==> config.mk <==
export PLATFORM = asap7
export DESIGN_NAME = approx_mul_rr_sched
export DESIGN_NICKNAME = d
export VERILOG_FILES = /design/src/rtl/approx_mul_rr_sched.sv
export SDC_FILE = /design/constraint.sdc
export NUM_CORES = 1
export LEC_CHECK = 0
export BUFFER_PORTS_ARGS = -buffer_cell BUFx2_ASAP7_75t_R
export CAP_MARGIN = 5
export CORE_MARGIN = 1
export CORE_UTILIZATION = 40
export CORNER = WC
export DETAILED_ROUTE_END_ITERATION = 7
export PLACE_DENSITY_LB_ADDON = 0.08
export SLEW_MARGIN = 20
export SYNTH_ARGS = -nofsm -noshare
export SYNTH_HDL_FRONTEND = slang
export SYNTH_SLANG_ARGS = --single-unit
==> constraint.sdc <==
# times in ps, capacitances in fF
create_clock -name clk -period 495 [get_ports clk]
set_input_delay 74.25 -clock clk [delete_from_list [all_inputs] [get_ports clk]]
set_output_delay 74.25 -clock clk [all_outputs]
set_load 0.5 [all_outputs]
==> src/rtl/approx_mul_rr_sched.sv <==
// -----------------------------------------------------------------------------
// approx_mul_rr_sched
//
// Round-robin scheduler that time-shares one external combinational 8x8
// approximate multiplier among NREQ requesters. There are two register stages
// around the multiplier:
//   stage 1 : operand registers (mul_in1/mul_in2) plus requester tag
//   stage 2 : product register (rsp_prod) plus tag, valid/ready handshake out
//
// Ports:
//   clk        in   clock, rising edge
//   rst_n      in   asynchronous active-low reset (synchronous release)
//   req_valid  in   [NREQ]      per-requester request valid
//   req_ready  out  [NREQ]      per-requester accept, one-hot or zero
//   req_a      in   [NREQ*AW]   operand A, requester i at [i*AW +: AW]
//   req_b      in   [NREQ*AW]   operand B, same packing
//   mul_in1    out  [AW]        registered operand A to multiplier IN1
//   mul_in2    out  [AW]        registered operand B to multiplier IN2
//   mul_out    in   [2*AW]      multiplier result (combinational)
//   rsp_valid  out              response valid
//   rsp_ready  in               consumer ready
//   rsp_id     out  [IDW]       requester that issued the request
//   rsp_prod   out  [2*AW]      registered multiplier result
//
// Optional feature, macro APPROX_MUL_ERRSTAT_EN, adds:
//   err_clr    in               synchronous clear of both statistics
//   err_cnt    out  [16]        saturating count of inexact responses
//   err_sum    out  [24]        saturating sum of |rsp_prod - exact|
// -----------------------------------------------------------------------------
module approx_mul_rr_sched #(
    parameter int NREQ = 4,
    parameter int IDW  = 2,
    parameter int AW   = 8
) (
    input  logic                 clk,
    input  logic                 rst_n,
    input  logic [NREQ-1:0]      req_valid,
    output logic [NREQ-1:0]      req_ready,
    input  logic [NREQ*AW-1:0]   req_a,
    input  logic [NREQ*AW-1:0]   req_b,
    output logic [AW-1:0]        mul_in1,
    output logic [AW-1:0]        mul_in2,
    input  logic [2*AW-1:0]      mul_out,
    output logic                 rsp_valid,
    input  logic                 rsp_ready,
    output logic [IDW-1:0]       rsp_id,
    output logic [2*AW-1:0]      rsp_prod
`ifdef APPROX_MUL_ERRSTAT_EN
    ,
    input  logic                 err_clr,
    output logic [15:0]          err_cnt,
    output logic [23:0]          err_sum
`endif
);

    logic [IDW-1:0]  rr_ptr_reg;
    logic            s1_vld_reg;
    logic [IDW-1:0]  s1_id_reg;
    logic [AW-1:0]   mul_in1_reg;
    logic [AW-1:0]   mul_in2_reg;
    logic            rsp_valid_reg;
    logic [IDW-1:0]  rsp_id_reg;
    logic [2*AW-1:0] rsp_prod_reg;

    logic            adv;
    logic            load;
    logic            grant_vld;
    logic [IDW-1:0]  grant_idx;
    logic [IDW-1:0]  rr_ptr_next;
    logic [AW-1:0]   a_arr [NREQ];
    logic [AW-1:0]   b_arr [NREQ];

    // Stage 2 frees when empty or draining; stage 1 follows it in lock-step.
    // Nothing is accepted while reset is asserted.
    assign adv  = !rsp_valid_reg || rsp_ready;
    assign load = adv && rst_n;

    generate
        for (genvar gi = 0; gi < NREQ; gi++) begin : g_req
            assign a_arr[gi]     = req_a[gi*AW +: AW];
            assign b_arr[gi]     = req_b[gi*AW +: AW];
            assign req_ready[gi] = load && grant_vld && (grant_idx == IDW'(gi));
        end
    endgenerate

    // First valid requester scanning upward from rr_ptr, wrapping modulo NREQ.
    always_comb begin
        int p;
        grant_vld = 1'b0;
        grant_idx = '0;
        p         = 0;
        if (load) begin
            for (int k = 0; k < NREQ; k++) begin
                p = int'(rr_ptr_reg) + k;
                if (p >= NREQ) begin
                    p = p - NREQ;
                end
                if (!grant_vld && req_valid[IDW'(p)]) begin
                    grant_vld = 1'b1;
                    grant_idx = IDW'(p);
                end
            end
        end
    end

    assign rr_ptr_next = (grant_idx == IDW'(NREQ-1)) ? '0 : grant_idx + IDW'(1);

    always_ff @(posedge clk or negedge rst_n) begin
        if (!rst_n) begin
            rr_ptr_reg    <= '0;
            s1_vld_reg    <= 1'b0;
            s1_id_reg     <= '0;
            mul_in1_reg   <= '0;
            mul_in2_reg   <= '0;
            rsp_valid_reg <= 1'b0;
            rsp_id_reg    <= '0;
            rsp_prod_reg  <= '0;
        end else if (adv) begin
            if (grant_vld) begin
                mul_in1_reg <= a_arr[grant_idx];
                mul_in2_reg <= b_arr[grant_idx];
                s1_id_reg   <= grant_idx;
                s1_vld_reg  <= 1'b1;
                rr_ptr_reg  <= rr_ptr_next;
            end else begin
                // Operands hold so the multiplier inputs do not toggle.
                s1_vld_reg  <= 1'b0;
            end
            rsp_valid_reg <= s1_vld_reg;
            if (s1_vld_reg) begin
                rsp_prod_reg <= mul_out;
                rsp_id_reg   <= s1_id_reg;
            end
        end
    end

    assign mul_in1   = mul_in1_reg;
    assign mul_in2   = mul_in2_reg;
    assign rsp_valid = rsp_valid_reg;
    assign rsp_id    = rsp_id_reg;
    assign rsp_prod  = rsp_prod_reg;

`ifdef APPROX_MUL_ERRSTAT_EN
    logic [2*AW-1:0] exact_s1;
    logic [2*AW-1:0] exact_reg;
    logic [2*AW-1:0] err_diff;
    logic [24:0]     sum_ext;
    logic [15:0]     err_cnt_reg;
    logic [23:0]     err_sum_reg;

    assign exact_s1 = (2*AW)'(mul_in1_reg) * (2*AW)'(mul_in2_reg);
    assign err_diff = (rsp_prod_reg >= exact_reg) ? (rsp_prod_reg - exact_reg)
                                                  : (exact_reg - rsp_prod_reg);
    assign sum_ext  = {1'b0, err_sum_reg} + 25'(err_diff);

    // Exact product travels alongside rsp_prod so both describe one response.
    always_ff @(posedge clk or negedge rst_n) begin
        if (!rst_n) begin
            exact_reg <= '0;
        end else if (adv && s1_vld_reg) begin
            exact_reg <= exact_s1;
        end
    end

    always_ff @(posedge clk or negedge rst_n) begin
        if (!rst_n) begin
            err_cnt_reg <= '0;
            err_sum_reg <= '0;
        end else if (err_clr) begin
            err_cnt_reg <= '0;
            err_sum_reg <= '0;
        end else if (rsp_valid_reg && rsp_ready) begin
            if ((err_diff != '0) && (err_cnt_reg != 16'hFFFF)) begin
                err_cnt_reg <= err_cnt_reg + 16'd1;
            end
            err_sum_reg <= sum_ext[24] ? 24'hFF_FFFF : sum_ext[23:0];
        end
    end

    assign err_cnt = err_cnt_reg;
    assign err_sum = err_sum_reg;
`endif

endmodule

==> metrics.md, run 1 <==
| Metric | Value |
|---|---|
| Status | `finished with violations` |
| Failing checks | `setup timing` |
| Crit path max fanout | `5` |
| Leak | `about 450 nW` |
| Gate Count Post-Synth | `between 200 and 250` |
| Simple-Gate Fraction of Synth Area | `16.1%` |
| CTS tree | `built` |
| Worst skew pair latency | `82 ps` |
| Syn_area_per_cell | `around 0.14 sq um` |
| Most frequent cells in the layout | `BUFx2 (144), INVx1 (41), DFFASRHQNx1 (40), TIEHIx1 (40), AO21x1 (34)` |
| Router iterations before antenna repair | `4` |
| Fin cells | `494` |
| Vias in the first global route | `3,023` |
| CP Launch Type | `flip-flop` |
| Flop2flop setup slack | `27 ps` |
| Slowest cell on crit path | `DFFASRHQNx1` |
| Worst Hold Endpoint | `rsp_prod[12]$_DFFE_PN0P_` |
| Instance area at placement | `approximately 47 sq um` |
| Hold path cells | `2` |
| Tmin final | `507 ps` |
| Worst min path class | `input port to flip-flop` |
| Iter 0 DRT Violations | `71` |
| Gr ovfl total | `0` |
| RSZ-0062 raised after global routing | `yes` |
| Seq. cell area | `15.2 sq um` |
| Die width | `11.2 microns` |
| Final worst-path cycle share | `102%` |
| Via count | `3,028` |
| Area Growth Syn to Fin | `41.0%` |
| Worst slew pin tran | `195 ps` |
| CP max stage delay | `118 ps` |
| Largest net degree at the start of global routing | `slightly above 40` |
| FP Rows | `33` |
| Die area | `about 130 sq um` |
| Nets | `514` |
| First-pass GRT wire length | `between 1 and 1.5 mm` |
| Final Instance Area | `48.2 sq um` |
| Critical Path AT | `433 ps` |
| Synth Register Bits | `40` |
| Setup crit end kind | `output pin` |
| DR vias/cell | `6.13` |
| Setup CP Type | `flip-flop to output pin` |
| Final WL | `874 microns` |
| # fillers | `between 400 and 500` |
| Maxcap violations | `0` |
| Post-Syn Area | `34.2 sq um` |
| Setup TNS | `-12.1 ps` |
| DP HPWL | `675 microns` |
| Compound-gate portion of the synthesized area | `30.2%` |
| Register area share after synthesis | `44.3%` |
| Ant. Diodes | `0` |
| # DRC | `0` |
| H-tree Lvls | `2` |
| CP most frequent cell | `BUFx3` |
| Worst flop-to-flop path startpoint | `rr_ptr_reg[1]$_DFFE_PN0P_` |
| GP Congestion | `0.528` |
| Terminus of the critical flop-to-flop path | `mul_in1[5]$_DFFE_PN0P_` |
| CTS buffer count | `5` |
| Cell Pwr Density | `~6700 mW/mm^2` |
| I/O Buffers | `125` |
| CTS Hold Bufs | `0` |
| Share of cells above drive strength 1 | `48.4%` |
| Yosys Warn Count | `1` |
| Maximum clock path buffer count | `2` |
| Worst reg2reg path depth | `8` |
| Chip Height | `11.2 microns` |
| Starting Density | `41.8%` |
| Max Clock Skew | `9.58 ps` |
| Final Max Slew Viols | `0` |
| GRT Overall Usage | `8.46%` |
| Routed WL per cell | `~1.8 microns` |
| Worst VDD drop | `1800 uV` |
| Slew Limit Headroom | `39.1%` |
| Antenna-violating nets left | `0` |
| Most common cell after layout, fill and taps aside | `BUFx2` |
| Area share of fa/ha/maj cells after synthesis | `0%` |
| Design Power | `0.000323 W` |
| Cell chain of the critical path | `AND2x2 > AO21x1 > AOI221x1 > BUFx3 > AND3x1 > BUFx3` |
| Hold Vio Cnt, Final | `0` |
| Multi-input gate area | `16.1 sq um` |
| Ports | `126` |
| Combinational family with the most area after synthesis | `compound AO/OA/AOI/OAI gates` |
| HP Start | `mul_out[12]` |
| Fmax | `1.97 GHz` |
| Max reg flops | `16` |
| Post-place setup slack | `around 36 ps` |
| Core Area | `81.8 sq um` |
| Post-layout worst setup margin | `-12.1 ps` |
| Setup violators final | `1` |
| Placed Instances | `about 480` |
| Clock root buffer | `BUFx2` |
| Xor-xnor portion of the synthesized cell area | `0.469%` |
| Clk slew on worst S/H paths | `between 60 and 70 ps` |
| Clock sinks | `40` |
| CP required | `approximately 420 ps` |
| Synth unique cells | `27` |
[where the power goes]
group	internal (W)	total [W]	leakage, nW	switching, W
Sequential	0.000103	0.000115	97.4	0.0000119
Combinational	0.0000922	0.000166	345	0.0000731
Clock	0.0000164	0.0000425	11.4	0.0000261
[repair_timing]
item	in CTS	in global routing
endpoints found under the hold margin	0	0
gates resized for setup	3	2
pin swaps	2	3
setup buffers	7	4
setup endpoints to repair	4	13
[worst max path at each step]
stage	startpoint	to	slack (ps)
global placement	rr_ptr_reg[0]$_DFFE_PN0P_	mul_in1[2]$_DFFE_PN0P_	39
finish	rr_ptr_reg[1]$_DFFE_PN0P_	req_ready[1]	-12
detailed placement	rr_ptr_reg[0]$_DFFE_PN0P_	mul_in2[3]$_DFFE_PN0P_	36
global route	rr_ptr_reg[1]$_DFFE_PN0P_	req_ready[1]	-32
floorplan	rr_ptr_reg[1]$_DFFE_PN0P_	mul_in2[5]$_DFFE_PN0P_	58
CTS	rr_ptr_reg[1]$_DFFE_PN0P_	req_ready[1]	-16
[per-stage QoR]
stage,util (%),hold slack [ps]
after global routing,59.0,2.40
final,59.0,9.37
after detailed placement,56.9,104
after floorplan,-,46.0
after global placement,56.9,104
after CTS,58.5,7.21
[cell families (layout without fill, tap and decap cells)]
family / count (synthesis) / in the layout
XOR/XNOR: 1 / 1
AO/OA/AOI/OAI: 90 / 90
flip-flops: 40 / 40
buffers and inverters: 55 / 195
other: 1 / 40
AND/OR/NAND/NOR: 62 / 62
[synth_stat cells]
library cell,number,area (sq um)
AND3x1,28,2.45
OAI21x1,1,0.117
BUFx3,3,0.262
AND2x4,1,0.146
OA21x2,20,2.04
BUFx2,9,0.656
AO221x1,11,1.60
AO221x2,1,0.160
AOI21x1,1,0.117
OA31x2,1,0.219
OR4x1,1,0.102
TIEHIx1,1,0.0437
XNOR2x2,1,0.160
AO21x1,34,2.97
OR2x2,1,0.0875
AND2x2,7,0.612
AO222x2,4,0.700
INVx1,41,1.79
DFFASRHQNx1,40,15.2
BUFx6f,2,0.292
OA211x2,5,0.583
NAND2x1,3,0.262
OR3x1,1,0.0875
NOR2x1,19,1.66
AOI221x1,1,0.204
OA22x2,11,1.60
AND4x1,1,0.102
[metal layers]
metal  global-route usage, %  routed length, microns
M7                         0                       0
M6                         0                       0
M5                      4.76                      87
M4                      4.07                      99
M3                      16.5                     406
M2                      16.4                     281
[cell type report]
cell class              instances  share of cell area (%)
clock buffers                   6                    1.18
clock inverters                 2                   0.333
inverters                      41                    3.72
multi-input cells             153                    33.3
flip-flops and latches         40                    31.4
well taps                      66                    3.99
tie cells                      40                    3.63
repair buffers                146                    22.4
[critical path: cells and delay by family, from the launching register on]
family / cells / cell delay [ps]
AND/OR/NAND/NOR: 2 / 79
flip-flops: 1 / 118
AO/OA/AOI/OAI: 2 / 85
buffers and inverters: 2 / 69
Note: power is estimated with default switching activity, not from simulation.
==> run 2, diff against run 1 <==
--- a/config.mk
+++ b/config.mk
@@ -16,3 +16,4 @@
 export SYNTH_ARGS = -nofsm -noshare
 export SYNTH_HDL_FRONTEND = slang
 export SYNTH_SLANG_ARGS = --single-unit
+export TNS_END_PERCENT = 30
==> constraint.sdc (replaced) <==
# times in ps, capacitances in fF
create_clock -name clk -period 480 [get_ports clk]
set_input_delay 72 -clock clk [delete_from_list [all_inputs] [get_ports clk]]
set_output_delay 72 -clock clk [all_outputs]
set_load 0.5 [all_outputs]
==> run 2 against run 1 <==
Against the previous run: power rose by 3.9%; the flow still finishes with violations (setup timing); highest routed layer unchanged; clock skew shrank 0.43 ps; largest cell class unchanged; sequential power about the same; setup slack got worse by 3.9 ps; hold slack lost 1.7 ps; core utilization up 0.32 points; critical endpoint is now req_ready[3]; count of clock-buffer cells in the layout is the same.
==> metrics.md, run 2 (synthesis results as in run 1) <==
| Metric | Value |
|---|---|
| M4 routed WL | `91 microns (-8.1%)` |
| DR vias/cell | `6.26 (+2.1%)` |
| Post-place setup slack | `41.9 ps (+6.10 ps)` |
| Worst VDD drop | `1870 uV (+3.6%)` |
| Clock root buffer | `BUFx2` |
| Gr ovfl total | `0 (unchanged)` |
| DP HPWL | `677 microns (+0.27%)` |
| Setup TNS | `-43.2 ps (-31.1 ps)` |
| Area Growth Syn to Fin | `41.8%` |
| Worst skew pair latency | `82 ps (about the same)` |
| CP required | `408 ps (-13 ps)` |
| Largest net degree at the start of global routing | `41 (unchanged)` |
| Max reg flops | `16 (unchanged)` |
| Starting Density | `41.8% (unchanged)` |
| Post-layout worst setup margin | `-16.0 ps (-3.89 ps)` |
| Leak | `464 nW (+2.2%)` |
| GP Congestion | `0.542 (+2.6%)` |
| Iter 0 DRT Violations | `74 (+4.2%)` |
| Setup crit end kind | `output pin` |
| Status | `finished with violations` |
| GRT Overall Usage | `8.57% (+0.11 points)` |
| Ant. Diodes | `0 (unchanged)` |
| RSZ-0062 raised after global routing | `yes` |
| Crit path max fanout | `4 (-1)` |
| Fmax | `2.02 GHz` |
| Cell Pwr Density | `6910 mW/mm^2 (+3.3%)` |
| Worst min path class | `input port to flip-flop` |
| Nets | `513 (-0.19%)` |
| CP Launch Type | `flip-flop` |
| Via count | `3,085 (+1.9%)` |
| Maxcap violations | `0 (unchanged)` |
| M3 routed WL | `406 microns (unchanged)` |
| Clock sinks | `40 (unchanged)` |
| CTS buffer count | `5 (unchanged)` |
| CTS tree | `built` |
| Setup violators final | `4 (+3)` |
| WL M2 | `299 microns (+6.4%)` |
| Setup CP Type | `flip-flop to output pin` |
| Ports | `126 (unchanged)` |
| Final WL | `883 microns (+1.0%)` |
| Die width | `11.2 microns (unchanged)` |
| Share of cells above drive strength 1 | `48.5% (+0.11 points)` |
| Critical Path AT | `424 ps (-9 ps)` |
| FP Rows | `33 (unchanged)` |
| Worst slew pin tran | `202 ps (+7.61 ps)` |
| I/O Buffers | `125 (unchanged)` |
| Maximum clock path buffer count | `2 (unchanged)` |
| Hold Vio Cnt, Final | `0 (unchanged)` |
| Max Clock Skew | `9.15 ps (-0.430 ps)` |
| # DRC | `0 (unchanged)` |
| Final worst-path cycle share | `103%` |
| First-pass GRT wire length | `1.39 mm (+1.6%)` |
| Design Power | `0.000335 W (+3.9%)` |
| Clk slew on worst S/H paths | `63 ps (about the same)` |
| Routed WL per cell | `1.79 microns (+1.2%)` |
| Die area | `126 sq um (unchanged)` |
| Router iterations before antenna repair | `3 (-1)` |
| Slew Limit Headroom | `36.8% (-2.4 points)` |
| Tmin final | `496 ps` |
| Failing checks | `setup timing` |
| Vias in the first global route | `3,118 (+3.1%)` |
| Chip Height | `11.2 microns (unchanged)` |
| Most frequent cells in the layout | `BUFx2 (139), INVx1 (41), DFFASRHQNx1 (40), TIEHIx1 (40), AO21x1 (34)` |
| Most common cell after layout, fill and taps aside | `BUFx2` |
| H-tree Lvls | `2 (unchanged)` |
| Core Area | `81.8 sq um (unchanged)` |
| Antenna-violating nets left | `0 (unchanged)` |
| Final Max Slew Viols | `0 (unchanged)` |
-- run 2: routing by layer --
| metal | part of all wire (%) | up-vias | global-route usage (%) |
|---|---|---|---|
| M7 | 0 | - | 0 |
| M6 | 0 | 0 | 0 |
| M5 | 9.7 | 0 | 4.86 |
| M4 | 10 | 78 | 3.45 |
| M3 | 46 | 210 | 17.2 |
| M2 | 34 | 1615 | 16.7 |
| M1 | - | 1182 | - |
-- run 2: stage by stage --
| stage | instance area (sq um) | util (%) | hold WS (ps) | instances |
|---|---|---|---|---|
| detailed placement | 46.7 | 57.1 | 104 | 477 |
| floorplan | 35.9 | - | 43.8 | 288 |
| CTS | 48.4 | 59.2 | 5.85 | 493 |
| global route | 48.5 | 59.3 | 0.549 | 493 |
| global placement | 46.7 | 57.1 | 103 | 477 |
| finish | 48.5 | 59.3 | 7.71 | 493 |
-- run 2: power by group --
group          internal [W]  leakage [nW]  switching (W)
Sequential         0.000106          97.4      0.0000115
Combinational     0.0000967           355      0.0000769
Clock             0.0000169          11.4      0.0000268
-- run 2: area by class of cell --
class	count	area, sq um
flip-flops and latches	40	15.2
multi-input cells	153	16.2
inverters	41	1.79
clock buffers	6	0.569
tie cells	40	1.75
well taps	66	1.92
clock inverters	2	0.160
repair buffers	145	10.9
fillers	501	33.3
-- run 2: what timing repair did --
item                                    CTS  global route
endpoints found under the setup margin    4            15
setup buffers                             8             0
pin swaps                                 3             2
gates resized for setup                   9             2
hold buffers                              0             0
-- run 2: final timing paths --
path / startpoint / end / slack, ps / cells after the start
worst max-delay path: rr_ptr_reg[1]$_DFFE_PN0P_ / req_ready[3] / -16 / 7
max in group asynchronous: rst_n / mul_in2[5]$_DFFE_PN0P_ / 379 / 2
worst min-delay path: mul_out[12] / rsp_prod[12]$_DFFE_PN0P_ / 8 / 2
worst min register to register: s1_id_reg[1]$_DFFE_PN0P_ / rsp_id[1]$_DFFE_PN0P_ / 98 / 2
min in group asynchronous: rst_n / mul_in2[4]$_DFFE_PN0P_ / 37 / 2
worst max register to register: rr_ptr_reg[1]$_DFFE_PN0P_ / mul_in1[5]$_DFFE_PN0P_ / 4 / 9
-- run 2: critical path, cell delays in order, from the launching register on --
cell and delay, ps:
DFFASRHQNx1 104, BUFx3 40, AND2x2 31, AO21x1 37, AOI221x1 28, BUFx6f 33, AND3x1 40, BUFx3 28
